===== src/rtl/hs_rx_pkg.sv =====
// rtl/hs_rx_pkg.sv - shared types and sizing constants for the hs_rx unpacker
package hs_rx_pkg;

    localparam int WIDTH_DEF       = 32;
    localparam int ELEM_W_DEF      = 8;
    localparam int FRAME_WORDS_DEF = 4;
    localparam int NUM_ELEM        = WIDTH_DEF / ELEM_W_DEF;
    localparam int IDX_W           = (NUM_ELEM > 1) ? $clog2(NUM_ELEM) : 1;
    localparam int FCNT_W          = (FRAME_WORDS_DEF > 1) ? $clog2(FRAME_WORDS_DEF) : 1;

    typedef enum logic {
        IDLE = 1'b0,
        EMIT = 1'b1
    } state_e;

    // Counters for a single value still need one bit of storage.
    function automatic int clog2_min1(input int v);
        return (v > 1) ? $clog2(v) : 1;
    endfunction

endpackage


===== src/rtl/hs_rx_unpacker_if.sv =====
// rtl/hs_rx_unpacker_if.sv - word-in / element-stream-out bundle of the unpacker
interface hs_rx_unpacker_if #(
    parameter int WIDTH  = 32,
    parameter int ELEM_W = 8
);
    logic              dvalid;
    logic [WIDTH-1:0]  dout;
    logic              dbusy;
    logic              out_valid;
    logic [ELEM_W-1:0] out_data;
    logic              out_last;
    logic              out_ready;

    modport slave (
        input  dvalid, dout, out_ready,
        output dbusy, out_valid, out_data, out_last
    );

    modport master (
        output dvalid, dout, out_ready,
        input  dbusy, out_valid, out_data, out_last
    );
endinterface


===== src/rtl/hs_rx_slot2.sv =====
// rtl/hs_rx_slot2.sv - two-slot SHIFT/HOLD word buffer with accept and promote logic
module hs_rx_slot2 #(
    parameter int WIDTH = 32
) (
    input  logic             clk,
    input  logic             rst_n,
    input  logic             in_valid_i,
    input  logic [WIDTH-1:0] in_data_i,
    input  logic             retire_i,
    output logic [WIDTH-1:0] shift_data_o,
    output logic             hold_valid_o,
    output logic             drop_o
);
    logic             shift_valid_q, shift_valid_d;
    logic [WIDTH-1:0] shift_q, shift_d;
    logic             hold_valid_q, hold_valid_d;
    logic [WIDTH-1:0] hold_q, hold_d;

    always_comb begin
        shift_valid_d = shift_valid_q;
        shift_d       = shift_q;
        hold_valid_d  = hold_valid_q;
        hold_d        = hold_q;
        drop_o        = 1'b0;
        if (retire_i) begin
            // Retiring SHIFT: HOLD (if any) moves up, a new word refills behind it.
            if (hold_valid_q) begin
                shift_d       = hold_q;
                shift_valid_d = 1'b1;
                hold_valid_d  = in_valid_i;
                if (in_valid_i) hold_d = in_data_i;
            end else begin
                shift_valid_d = in_valid_i;
                if (in_valid_i) shift_d = in_data_i;
            end
        end else if (!shift_valid_q) begin
            if (in_valid_i) begin
                shift_valid_d = 1'b1;
                shift_d       = in_data_i;
            end
        end else if (in_valid_i) begin
            if (!hold_valid_q) begin
                hold_valid_d = 1'b1;
                hold_d       = in_data_i;
            end else begin
                drop_o = 1'b1;
            end
        end
    end

    always_ff @(posedge clk or negedge rst_n) begin
        if (!rst_n) begin
            shift_valid_q <= 1'b0;
            shift_q       <= '0;
            hold_valid_q  <= 1'b0;
            hold_q        <= '0;
        end else begin
            shift_valid_q <= shift_valid_d;
            shift_q       <= shift_d;
            hold_valid_q  <= hold_valid_d;
            hold_q        <= hold_d;
        end
    end

    assign shift_data_o = shift_q;
    assign hold_valid_o = hold_valid_q;
endmodule


===== src/rtl/hs_rx_unpacker.sv =====
// rtl/hs_rx_unpacker.sv - unpacks synchronizer words into a framed element stream (option: HS_RX_OVF_CHECK_EN)
module hs_rx_unpacker
    import hs_rx_pkg::*;
#(
    parameter int WIDTH       = WIDTH_DEF,
    parameter int ELEM_W      = ELEM_W_DEF,
    parameter int FRAME_WORDS = FRAME_WORDS_DEF
) (
    input  logic clk,
    input  logic rst_n,
    hs_rx_unpacker_if.slave bus
`ifdef HS_RX_OVF_CHECK_EN
    ,
    output logic ovf_err
`endif
);
    localparam int N_ELEM = WIDTH / ELEM_W;
    localparam int IW     = clog2_min1(N_ELEM);
    localparam int FW     = clog2_min1(FRAME_WORDS);

    state_e           state_q, state_d;
    logic [IW-1:0]    idx_q, idx_d;
    logic [FW-1:0]    fcnt_q, fcnt_d;
    logic [WIDTH-1:0] shift_data;
    logic [WIDTH-1:0] shifted;
    logic             hold_valid;
    logic             drop;
    logic             out_valid;
    logic             hs;
    logic             last_elem;
    logic             retire;

    hs_rx_slot2 #(.WIDTH(WIDTH)) u_slot2 (
        .clk          (clk),
        .rst_n        (rst_n),
        .in_valid_i   (bus.dvalid),
        .in_data_i    (bus.dout),
        .retire_i     (retire),
        .shift_data_o (shift_data),
        .hold_valid_o (hold_valid),
        .drop_o       (drop)
    );

    assign out_valid = (state_q == EMIT);
    assign hs        = out_valid && bus.out_ready;
    assign last_elem = (idx_q == IW'(N_ELEM - 1));
    assign retire    = hs && last_elem;

    always_comb begin
        state_d = state_q;
        case (state_q)
            IDLE:    if (bus.dvalid) state_d = EMIT;
            EMIT:    if (retire && !hold_valid && !bus.dvalid) state_d = IDLE;
            default: state_d = IDLE;
        endcase
    end

    always_comb begin
        idx_d  = idx_q;
        fcnt_d = fcnt_q;
        if (hs) begin
            if (last_elem) begin
                idx_d  = '0;
                fcnt_d = (fcnt_q == FW'(FRAME_WORDS - 1)) ? '0 : fcnt_q + 1'b1;
            end else begin
                idx_d = idx_q + 1'b1;
            end
        end
    end

    always_ff @(posedge clk or negedge rst_n) begin
        if (!rst_n) begin
            state_q <= IDLE;
            idx_q   <= '0;
            fcnt_q  <= '0;
        end else begin
            state_q <= state_d;
            idx_q   <= idx_d;
            fcnt_q  <= fcnt_d;
        end
    end

    // MSB-first: element idx is brought to the top of the word.
    assign shifted       = shift_data << (int'(idx_q) * ELEM_W);
    assign bus.out_data  = out_valid ? shifted[WIDTH-1 -: ELEM_W] : '0;
    assign bus.out_valid = out_valid;
    assign bus.out_last  = out_valid && last_elem && (fcnt_q == FW'(FRAME_WORDS - 1));
    assign bus.dbusy     = hold_valid;

`ifdef HS_RX_OVF_CHECK_EN
    logic ovf_q;
    always_ff @(posedge clk or negedge rst_n) begin
        if (!rst_n) ovf_q <= 1'b0;
        else        ovf_q <= ovf_q | drop;
    end
    assign ovf_err = ovf_q;
`else
    logic unused_drop;
    assign unused_drop = drop;
`endif
endmodule


===== src/flat_wrapper.sv =====
// flat-port wrapper written by rule: the top's interface ports become plain ports
module hs_rx_unpacker_flat import hs_rx_pkg::*;
#(
    parameter int WIDTH       = WIDTH_DEF,
    parameter int ELEM_W      = ELEM_W_DEF,
    parameter int FRAME_WORDS = FRAME_WORDS_DEF
)
  (clk, rst_n, bus_dvalid, bus_dout, bus_out_ready, bus_dbusy, bus_out_valid, bus_out_data, bus_out_last);
  hs_rx_unpacker_if #(.WIDTH(WIDTH), .ELEM_W(ELEM_W)) bus_i ();
  input  logic clk;
  input  logic rst_n;
  input wire logic [$bits(bus_i.dvalid)-1:0] bus_dvalid;
  input wire logic [$bits(bus_i.dout)-1:0] bus_dout;
  input wire logic [$bits(bus_i.out_ready)-1:0] bus_out_ready;
  output wire logic [$bits(bus_i.dbusy)-1:0] bus_dbusy;
  output wire logic [$bits(bus_i.out_valid)-1:0] bus_out_valid;
  output wire logic [$bits(bus_i.out_data)-1:0] bus_out_data;
  output wire logic [$bits(bus_i.out_last)-1:0] bus_out_last;
  assign bus_i.dvalid = bus_dvalid;
  assign bus_i.dout = bus_dout;
  assign bus_i.out_ready = bus_out_ready;
  assign bus_dbusy = bus_i.dbusy;
  assign bus_out_valid = bus_i.out_valid;
  assign bus_out_data = bus_i.out_data;
  assign bus_out_last = bus_i.out_last;
  hs_rx_unpacker #(.WIDTH(WIDTH), .ELEM_W(ELEM_W), .FRAME_WORDS(FRAME_WORDS)) u_core (.clk(clk), .rst_n(rst_n), .bus(bus_i));
endmodule

===== config.mk =====
export PLATFORM = ihp-sg13g2
export DESIGN_NAME = hs_rx_unpacker_flat
export DESIGN_NICKNAME = d
export VERILOG_FILES = /design/src/rtl/hs_rx_pkg.sv /design/src/rtl/hs_rx_unpacker_if.sv /design/src/rtl/hs_rx_slot2.sv /design/src/rtl/hs_rx_unpacker.sv /design/src/flat_wrapper.sv
export SDC_FILE = /design/constraint.sdc
export NUM_CORES = 1
export LEC_CHECK = 0
export BUFFER_PORTS_ARGS = -buffer_cell sg13g2_buf_1
export CAP_MARGIN = 40
export CORE_MARGIN = 24
export CORE_UTILIZATION = 40
export DETAILED_ROUTE_END_ITERATION = 10
export PLACE_DENSITY = 0.55
export SYNTH_ARGS = -nofsm -noshare
export SYNTH_HDL_FRONTEND = slang
export SYNTH_SLANG_ARGS = --single-unit

===== constraint.sdc =====
create_clock -name clk -period 1.3 [get_ports clk]
set_input_delay 0.065 -clock clk [delete_from_list [all_inputs] [get_ports clk]]
set_output_delay 0.065 -clock clk [all_outputs]
set_load 0.02 [all_outputs]

**Yosys cells after proc, flatten, opt, wreduce, memory -nomap -nowiden**

Index checks and enable logic that the tools add are counted.

- Register bits: 71
- Latch bits: 0
- Bits in writable memories: 0
- ROM bits: 0
- Output and inout bits: 11
- Logic and storage cells: 52
- Memories: 0

- Add/sub/neg operators: 2
- Multipliers: 0
- Div/mod/pow operators: 0
- Order comparisons: 0
- Equal/unequal tests: 5
- Shift-type cells: 1
- Mux-type cells: 23
- Bitwise gates (word level): 1
- Reductions and logical operators: 13

Operators with widths:

| operator | count |
|---|---|
| 2-to-1 mux 32 bit | 10 |
| << shifter 32 x 5 -> 32 bit | 1 |
| 2-to-1 mux 1 bit | 9 |
| 2-to-1 mux 8 bit | 1 |
| logical AND 1 bit | 6 |
| adder 2 x 1 -> 2 bit, second input constant | 2 |
| equality test 2 bit, second input constant | 2 |
| 2-to-1 mux 2 bit | 2 |
| != test 2 x 1 -> 1 bit, second input constant | 2 |
| AND reduction 2 bit | 2 |
| AND reduction 4 bit | 1 |
| nonzero test 2 bit | 2 |
| logical NOT 1 bit | 2 |
| != test 2 bit, second input constant | 1 |
| case mux 1 bit (2 select lines) | 1 |
| inverter 1 bit | 1 |

**Depth between registers and ports, before layout**

Gate-level depths: netlist of the first run.

- Depth in word-level cells: 6
- Gate-level depth with buffers: 8
- Depth with buffers taken out: 4

**Hierarchy**

A second synthesis of the first run with hierarchy kept.

- Cells, all modules: 297
- Area, all modules: 6475.6 um2

Modules (own cells, without submodules):

| module | instances | cells an instance | area each (um2) | seq. area each (um2) |
|---|---|---|---|---|
| hs_rx_slot2 | 1 | 260 | 5670.0 | 3233.3 |
| hs_rx_unpacker | 1 | 37 | 805.6 | 244.9 |

**Worst setup path after synthesis of the first run**

No wires, ideal clock.

- Path kind: register -> register
- Start point: register u_core.state_q (netlist: u_core.bus.out_valid)
- End point: register u_core.u_slot2.shift_q[0] (netlist: u_core.u_slot2.shift_data_o[0])
- Setup time: 138 ps
- Data arrival time: 967 ps
- Required time: 1162 ps
- Path slack: 195 ps
- Stages on the path, launching flop included: 9
- Path buffers: 4
- Clock period less this slack: 1105 ps
- Cells stage by stage: dfrbpq_1 nand4_1 buf_4 buf_8 mux2_1 buf_2 buf_4 nor2_1 a221oi_1

- Word-level cells in the longest chain between the ends: 3
- Elaborated cells on any way between the ends: 4

Ends and longest elaborated chain:

| what | line | source |
|---|---|---|
| start: declaration | hs_rx_unpacker.sv:21 | `state_e state_q, state_d;` |
| start signal: assignment | hs_rx_unpacker.sv:77 | `state_q <= state_d;` |
| logical AND 1 bit * | hs_rx_unpacker.sv:45 | `assign hs = out_valid && bus.out_ready;` |
| logical AND 1 bit * | hs_rx_unpacker.sv:47 | `assign retire = hs && last_elem;` |
| != test 2 x 1 -> 1 bit (no source line) / 2-to-1 mux 32 bit (equally long branches) | -- |  |
| end signal: assignment | hs_rx_slot2.sv:59 | `shift_q <= shift_d;` |
| end: declaration | hs_rx_slot2.sv:15 | `logic [WIDTH-1:0] shift_q, shift_d;` |

Mark *: on every way between the ends. The rest lies on a longest branch, timed or not.
A chain may end at the register's enable or synchronous reset.

**Final worst setup path of the first run**

- Start point: input bus_out_ready
- End point: register u_core.u_slot2.hold_q[14]

- Word-level cells in the longest chain between the ends: 4
- Elaborated cells on any way between the ends: 7

Ends and longest elaborated chain:

| what | line | source |
|---|---|---|
| start: declaration | flat_wrapper.sv:14 | `input wire logic [$bits(bus_i.out_ready)-1:0] bus_out_ready;` |
| logical AND 1 bit * | hs_rx_unpacker.sv:45 |  |
| logical AND 1 bit * | hs_rx_unpacker.sv:47 |  |
| != test 2 x 1 -> 1 bit (no source line), or another cell as far along | -- |  |
| AND reduction 4 bit (no source line) | -- |  |
| end signal: assignment | hs_rx_slot2.sv:61 | `hold_q <= hold_d;` |
| end: declaration | hs_rx_slot2.sv:17 | `logic [WIDTH-1:0] hold_q, hold_d;` |

Marked as above.

==> results.ini, run 1 <==
[clocking]
clk_latency_ns=0.29
cts_buffer_depth=2
path_clk_slew_ns=0.03
root_buffer=buf_8
numCtsBuffers=17
h-tree-depth=4
clock_sinks=71
tritoncts=done

[worst_hold_path]
min_path_type=in -> reg

[critical_path]
cp.arrival_ns=1.40
cp-start-kind=primary input
crit_family=buffers and inverters
crit_chain=dlygate4sd3_1, buf_1, nand4_1, buf_4, and2_2, buf_4, buf_1, mux2_1, a221oi_1
cp_num_buf_inv=5
endpoint_kind=register
r2r_slack_ns=0.09
crit_fanout=8
required_ns=1.45
slowest_stage=dlygate4sd3_1
path_class=in -> reg
max_stage_delay_ns=0.36

[die]
num_rows=36
fp.dieW_um=188
tap_cells=0
fp.dieH_um=188
start_util_pct=41.1
fp.dieArea_um2=35200
ioPinCount=47
core_area_um2=19000

[sta]
clock_skew_ns=0.00500
setup_ws_ns=0.0517
setup_viol=0
worstMarginPinSlew_ns=0.237
fin_crit_sh_pct=96.0
drv_fanout=1
rsz0062_at_grt=false
timing.fmax_mhz=801
maxSlewViolCount=0
min_period_ns=1.25
relSlewSlack_pct=90.6
hold_violations=0

[logic_synthesis]
yosys-top-cells-area=dfrbpq_1 (45%), a221oi_1 (12%), mux2_1 (7.9%)
synth_largest_area_cell=dfrbpq_1
yosysWarnings=1
synth_common_cells=dfrbpq_1 (71), nand2_1 (69), inv_1 (65)
ys_seq_area_share_pct=44.6
ys.flop_type=dfrbpq_1
syn_area_um2=7810
synth-seq-cells=71
synth_top_area_share_pct=44.6
synth_cell_types=23
yosysMostFrequentCell=dfrbpq_1
syn_nets=514
synth.avg_cell_area_um2=16.3
netlist_instances=478

[drt]
dr.pass1.iters=4
wl_um=17000
via_per_inst=6.12
vias=3765
ant_nets=0
avgRoutedWirePerCell_um=27.6
drtIter0Drc=169
drcViolationCount=0

[placement]
portBuffers=46
dpl.hpwl_um=13200
place.gp.congestion=0.493
pre_cts_ws_ns=-0.0524
place_area_um2=8300

[cells_and_area]
fillCellCount=1078
nets=644
final_layout_size_suffix_gt1_share_pct=7.80
area_delta_synth_final_pct=23.1
fin_area_um2=9610
final_core_utilization_pct=50.6
antenna_cells=0

[pwr]
power_density_nw_per_um2=1100
ir_drop_mv=12.2
static-leakage-power_nw=656

[global_route]
grt_pass1_vias=3981
antenna_found_initial=0
grt_pass1_wl_um=26900
grt_max_degree=17
grt_overflow=0
grt_usage_pct=6.60

[job]
maxCapViolCount=0

[outcome]
violations=max-fanout violations
status=complete, but fails checks

==> per-layer routing <==
layer | routed length, um | share of wire (%) | vias up | global-route usage (%)
Metal2 | 8960 | 53 | 1727 | 16.0
Metal5 | 8 | 0.047 | - | 0
Metal3 | 7780 | 46 | 53 | 10.9
Metal1 | - | - | 1983 | -
Metal4 | 236 | 1.4 | 2 | 0
==> registers in the layout, indices dropped and copies added (netlist names) <==
name	count
u_core.bus.out_valid	1
u_core.fcnt_q	2
u_core.idx_q	2
u_core.u_slot2.hold_q	32
u_core.u_slot2.hold_valid_o	1
u_core.u_slot2.shift_data_o	32
u_core.u_slot2.shift_valid_q	1
==> final timing paths <==
kind,endpoint,start,cells past startpoint
worst max-delay path,u_core.u_slot2.hold_q[14],bus_out_ready,9
worst min-delay path,u_core.u_slot2.shift_data_o[7],bus_dout[7],3
worst max register to register,u_core.u_slot2.hold_q[14],u_core.idx_q[0],7
worst min register to register,u_core.fcnt_q[1],u_core.fcnt_q[1],1
max in group asynchronous,u_core.u_slot2.shift_data_o[13],rst_n,3
min in group asynchronous,u_core.u_slot2.hold_q[25],rst_n,1
==> cell families after synthesis <==
group	count (synthesis)	synth area share (%)
AOI/OAI and AO/OA	99	15.9
xor gates and xnor gates	4	0.744
buffers and inverters	107	11.2
DFF	71	44.6
muxes	42	11.8
and+or+nand+nor	155	15.8
==> where the power goes <==
group / total [mW] / switching [mW] / internal, mW
Combinational: 3.42 / 1.77 / 1.66
Clock: 2.63 / 0.767 / 1.86
Sequential: 4.54 / 0.307 / 4.24
==> cell usage in the layout, fill, tap and decap left out, drive strengths merged <==
| master | instances |
|---|---|
| nand2 | 69 |
| mux4 | 8 |
| nor2b | 31 |
| a21oi | 31 |
| mux2 | 34 |
| buf | 141 |
| o21ai | 5 |
| nor3 | 2 |
| and2 | 10 |
| nor4 | 1 |
| inv | 74 |
| dfrbpq | 71 |
| a221oi | 63 |
| and4 | 2 |
| nor2 | 36 |
| dlygate4sd3 | 29 |
| nand4 | 1 |
| xnor2 | 4 |
| nand2b | 3 |
==> worst register-to-register path: stages (launching register included) <==
cell and delay (ns):
dfrbpq_2 0.20, nand4_1 0.05, buf_4 0.11, and2_2 0.16, buf_4 0.16, buf_1 0.10, mux2_1 0.17, a221oi_1 0.12
==> layout make-up <==
cell class / count / area, um^2 / share of cell area [%]
inverter: 65 / 354 / 3.68
clock buffer: 17 / 749 / 7.79
timing repair buffer: 153 / 1520 / 15.9
clock inverter: 9 / 49.0 / 0.510
sequential: 71 / 3480 / 36.2
multi-input combinational: 300 / 3460 / 36.0
==> repair_timing <==
action | 4_1_cts | 5_1_grt
setup endpoints to repair | 27 | 29
hold endpoints to repair | 30 | 0
hold buffers | 29 | 0
pin swaps | 2 | 1
resized for setup | 4 | 6
setup buffers | 2 | 0
==> per-stage QoR <==
step	total power, mW	setup TNS [ns]	hold slack, ns	cells
finish	10.6	0	0.00171	615
global route	11.2	0	0.00803	615
CTS	10.6	0	0.000447	615
detailed placement	7.90	-0.163	0.259	559
global placement	7.82	0	0.260	559
floorplan	7.06	0	0.162	478
Note: power is estimated with default switching activity, not from simulation.
==> run 2, diff against run 1 <==
Settings changed: MAX_ROUTING_LAYER set to Metal4, PLACE_DENSITY 0.55 to 0.57, SYNTH_HIERARCHICAL set to 1.
==> run 2 against run 1 <==
The run still ends with max-fanout violations unresolved; design area shrank 17%; clock power shrank 41%; global-route usage grew 1.1 points; highest routed layer is now Metal4; sequential cell count is the same; hold slack gained 0.023 ns; power shrank 16%; register-to-register slack lost 0.02 ns; sequential power grew 6.2%; cell count shrank 30%; clock skew shrank 0.0030 ns.
==> results.ini, run 2 <==
[sta]
min_period_ns=1.23  ; -0.0151 ns
worstMarginPinSlew_ns=0.212  ; -0.0243 ns
relSlewSlack_pct=91.5  ; +0.97 points
fin_crit_sh_pct=94.9  ; -1.2 points
drv_fanout=1  ; unchanged
timing.fmax_mhz=811  ; +1.2%
clock_skew_ns=0.00198  ; -0.00302 ns
maxSlewViolCount=0  ; unchanged
hold_slack_ns=0.0248  ; +0.0231 ns
hold_violations=0  ; unchanged
fin_tns_setup_ns=0  ; unchanged
setup_viol=0  ; unchanged

[cells_and_area]
final_common_cell=buf_1
antenna_cells=0  ; unchanged
fin_area_um2=7960  ; -17%
fillCellCount=825  ; -23%
nets=462  ; -28%
seq_area_um2=3480  ; unchanged
final_cell_mix=buf_1 (82), dfrbpq_1 (70), mux2_1 (64), o21ai_1 (35), nand2_1 (34)
stdcell_count=433  ; -30%
area_delta_synth_final_pct=23.2  ; about the same
multi_input_area_um2=2580  ; -25%
final_layout_size_suffix_gt1_share_pct=10.4  ; +2.6 points

[clocking]
h-tree-depth=4  ; unchanged
tritoncts=done
clock_sinks=71  ; unchanged
root_buffer=buf_4
numCtsBuffers=17  ; unchanged
cts_buffer_depth=2  ; unchanged
path_clk_slew_ns=0.03  ; about the same
clk_latency_ns=0.33  ; +0.04 ns

[critical_path]
cp-start-kind=register
cp.arrival_ns=1.17  ; -0.23 ns
crit_fanout=7  ; -1
endpoint_kind=primary output
required_ns=1.24  ; -0.21 ns
path_class=reg -> out
r2r_slack_ns=0.07  ; -0.02 ns

[placement]
place.gp.congestion=0.605  ; +23%
dpl.cell_count=369  ; -34%
dpl.hpwl_um=9270  ; -30%
place_area_um2=6900  ; -17%
portBuffers=46  ; unchanged

[die]
core_area_um2=15300  ; -19%
num_rows=32  ; -11%
fp.dieH_um=175  ; -6.7%
tap_cells=0  ; unchanged
fp.dieW_um=175  ; -6.7%
ioPinCount=47  ; unchanged
start_util_pct=42.2  ; +1.1 points
fp.dieArea_um2=30700  ; -13%

[job]
maxCapViolCount=0  ; unchanged

[drt]
avgRoutedWirePerCell_um=28.1  ; +1.8%
wl_um=12200  ; -28%
drcViolationCount=0  ; unchanged
vias=2620  ; -30%
via_per_inst=6.05  ; -1.2%
drtIter0Drc=112  ; -34%
ant_nets=0  ; unchanged
dr.pass1.iters=4  ; unchanged

[pwr]
power_mw=8.89  ; -16%
power_density_nw_per_um2=1120  ; +1.4%
static-leakage-power_nw=521  ; -21%
ir_drop_mv=11.1  ; -9.1%

[global_route]
grt_usage_pct=7.69  ; +1.1 points
antenna_found_initial=0  ; unchanged
grt_pass1_wl_um=19000  ; -29%
grt_pass1_vias=2853  ; -28%
grt_overflow=0  ; unchanged
grt_max_degree=17  ; unchanged

[logic_synthesis]
syn_nets=332  ; -35%
yosysWarnings=5  ; +4
netlist_instances=296  ; -38%
synth.avg_cell_area_um2=21.8  ; +34%
syn_area_um2=6460  ; -17%

[outcome]
status=complete, but fails checks
violations=max-fanout violations

[worst_hold_path]
min_path_type=in -> reg

## run 2: final cells by class
| class | count | share of cell area [%] |
|---|---|---|
| multi-input combinational | 197 | 32.4 |
| clock inverter | 9 | 0.615 |
| sequential | 71 | 43.7 |
| timing repair buffer | 137 | 18.2 |
| inverter | 2 | 0.160 |
| clock buffer | 17 | 4.92 |
## run 2: final timing paths
path / startpoint / cells past startpoint / to
setup / recovery: u_core/idx_q[1] / 5 / bus_out_data[4]
min in group asynchronous: rst_n / 1 / u_core/u_slot2/hold_q[27]
hold / removal: bus_dvalid / 3 / u_core/u_slot2/shift_valid_q
hold reg to reg: u_core/fcnt_q[1] / 1 / u_core/fcnt_q[1]
setup reg to reg: u_core/idx_q[0] / 7 / u_core/u_slot2/hold_q[16]
max in group asynchronous: rst_n / 3 / u_core/u_slot2/hold_q[1]
## run 2: layer usage
layer,routed length (um),GRT usage [%],up-vias
Metal5,0,-,-
Metal4,57,0,0
Metal3,5800,9.72,18
Metal2,6330,12.8,1213
Metal1,-,-,1389
## run 2: report_power, final
group | internal, mW | switching [mW]
clock network | 0.947 | 0.595
logic | 1.51 | 1.03
registers | 4.41 | 0.408
total | 6.86 | 2.03
## run 2: what timing repair did
item,in CTS,in global routing
setup endpoints to repair,8,62
pin swaps,1,2
gates resized for setup,4,8
setup buffers,0,5
hold buffers,33,0
endpoints found under the hold margin,34,0
## run 2: per-stage QoR
stage	worst slack, ns	util, %
after detailed placement	0.00751	45.0
after floorplan	0.0158	-
after global routing	-0.000475	51.9
after CTS	-0.00166	51.5
after global placement	0.0752	45.0
final	0.0668	51.9
## run 2: worst max-delay path: stages (launching register included)
cell	delay, ns
dfrbpq_1	0.19
buf_1	0.16
buf_8	0.13
mux4_1	0.16
and2_1	0.09
buf_1	0.11
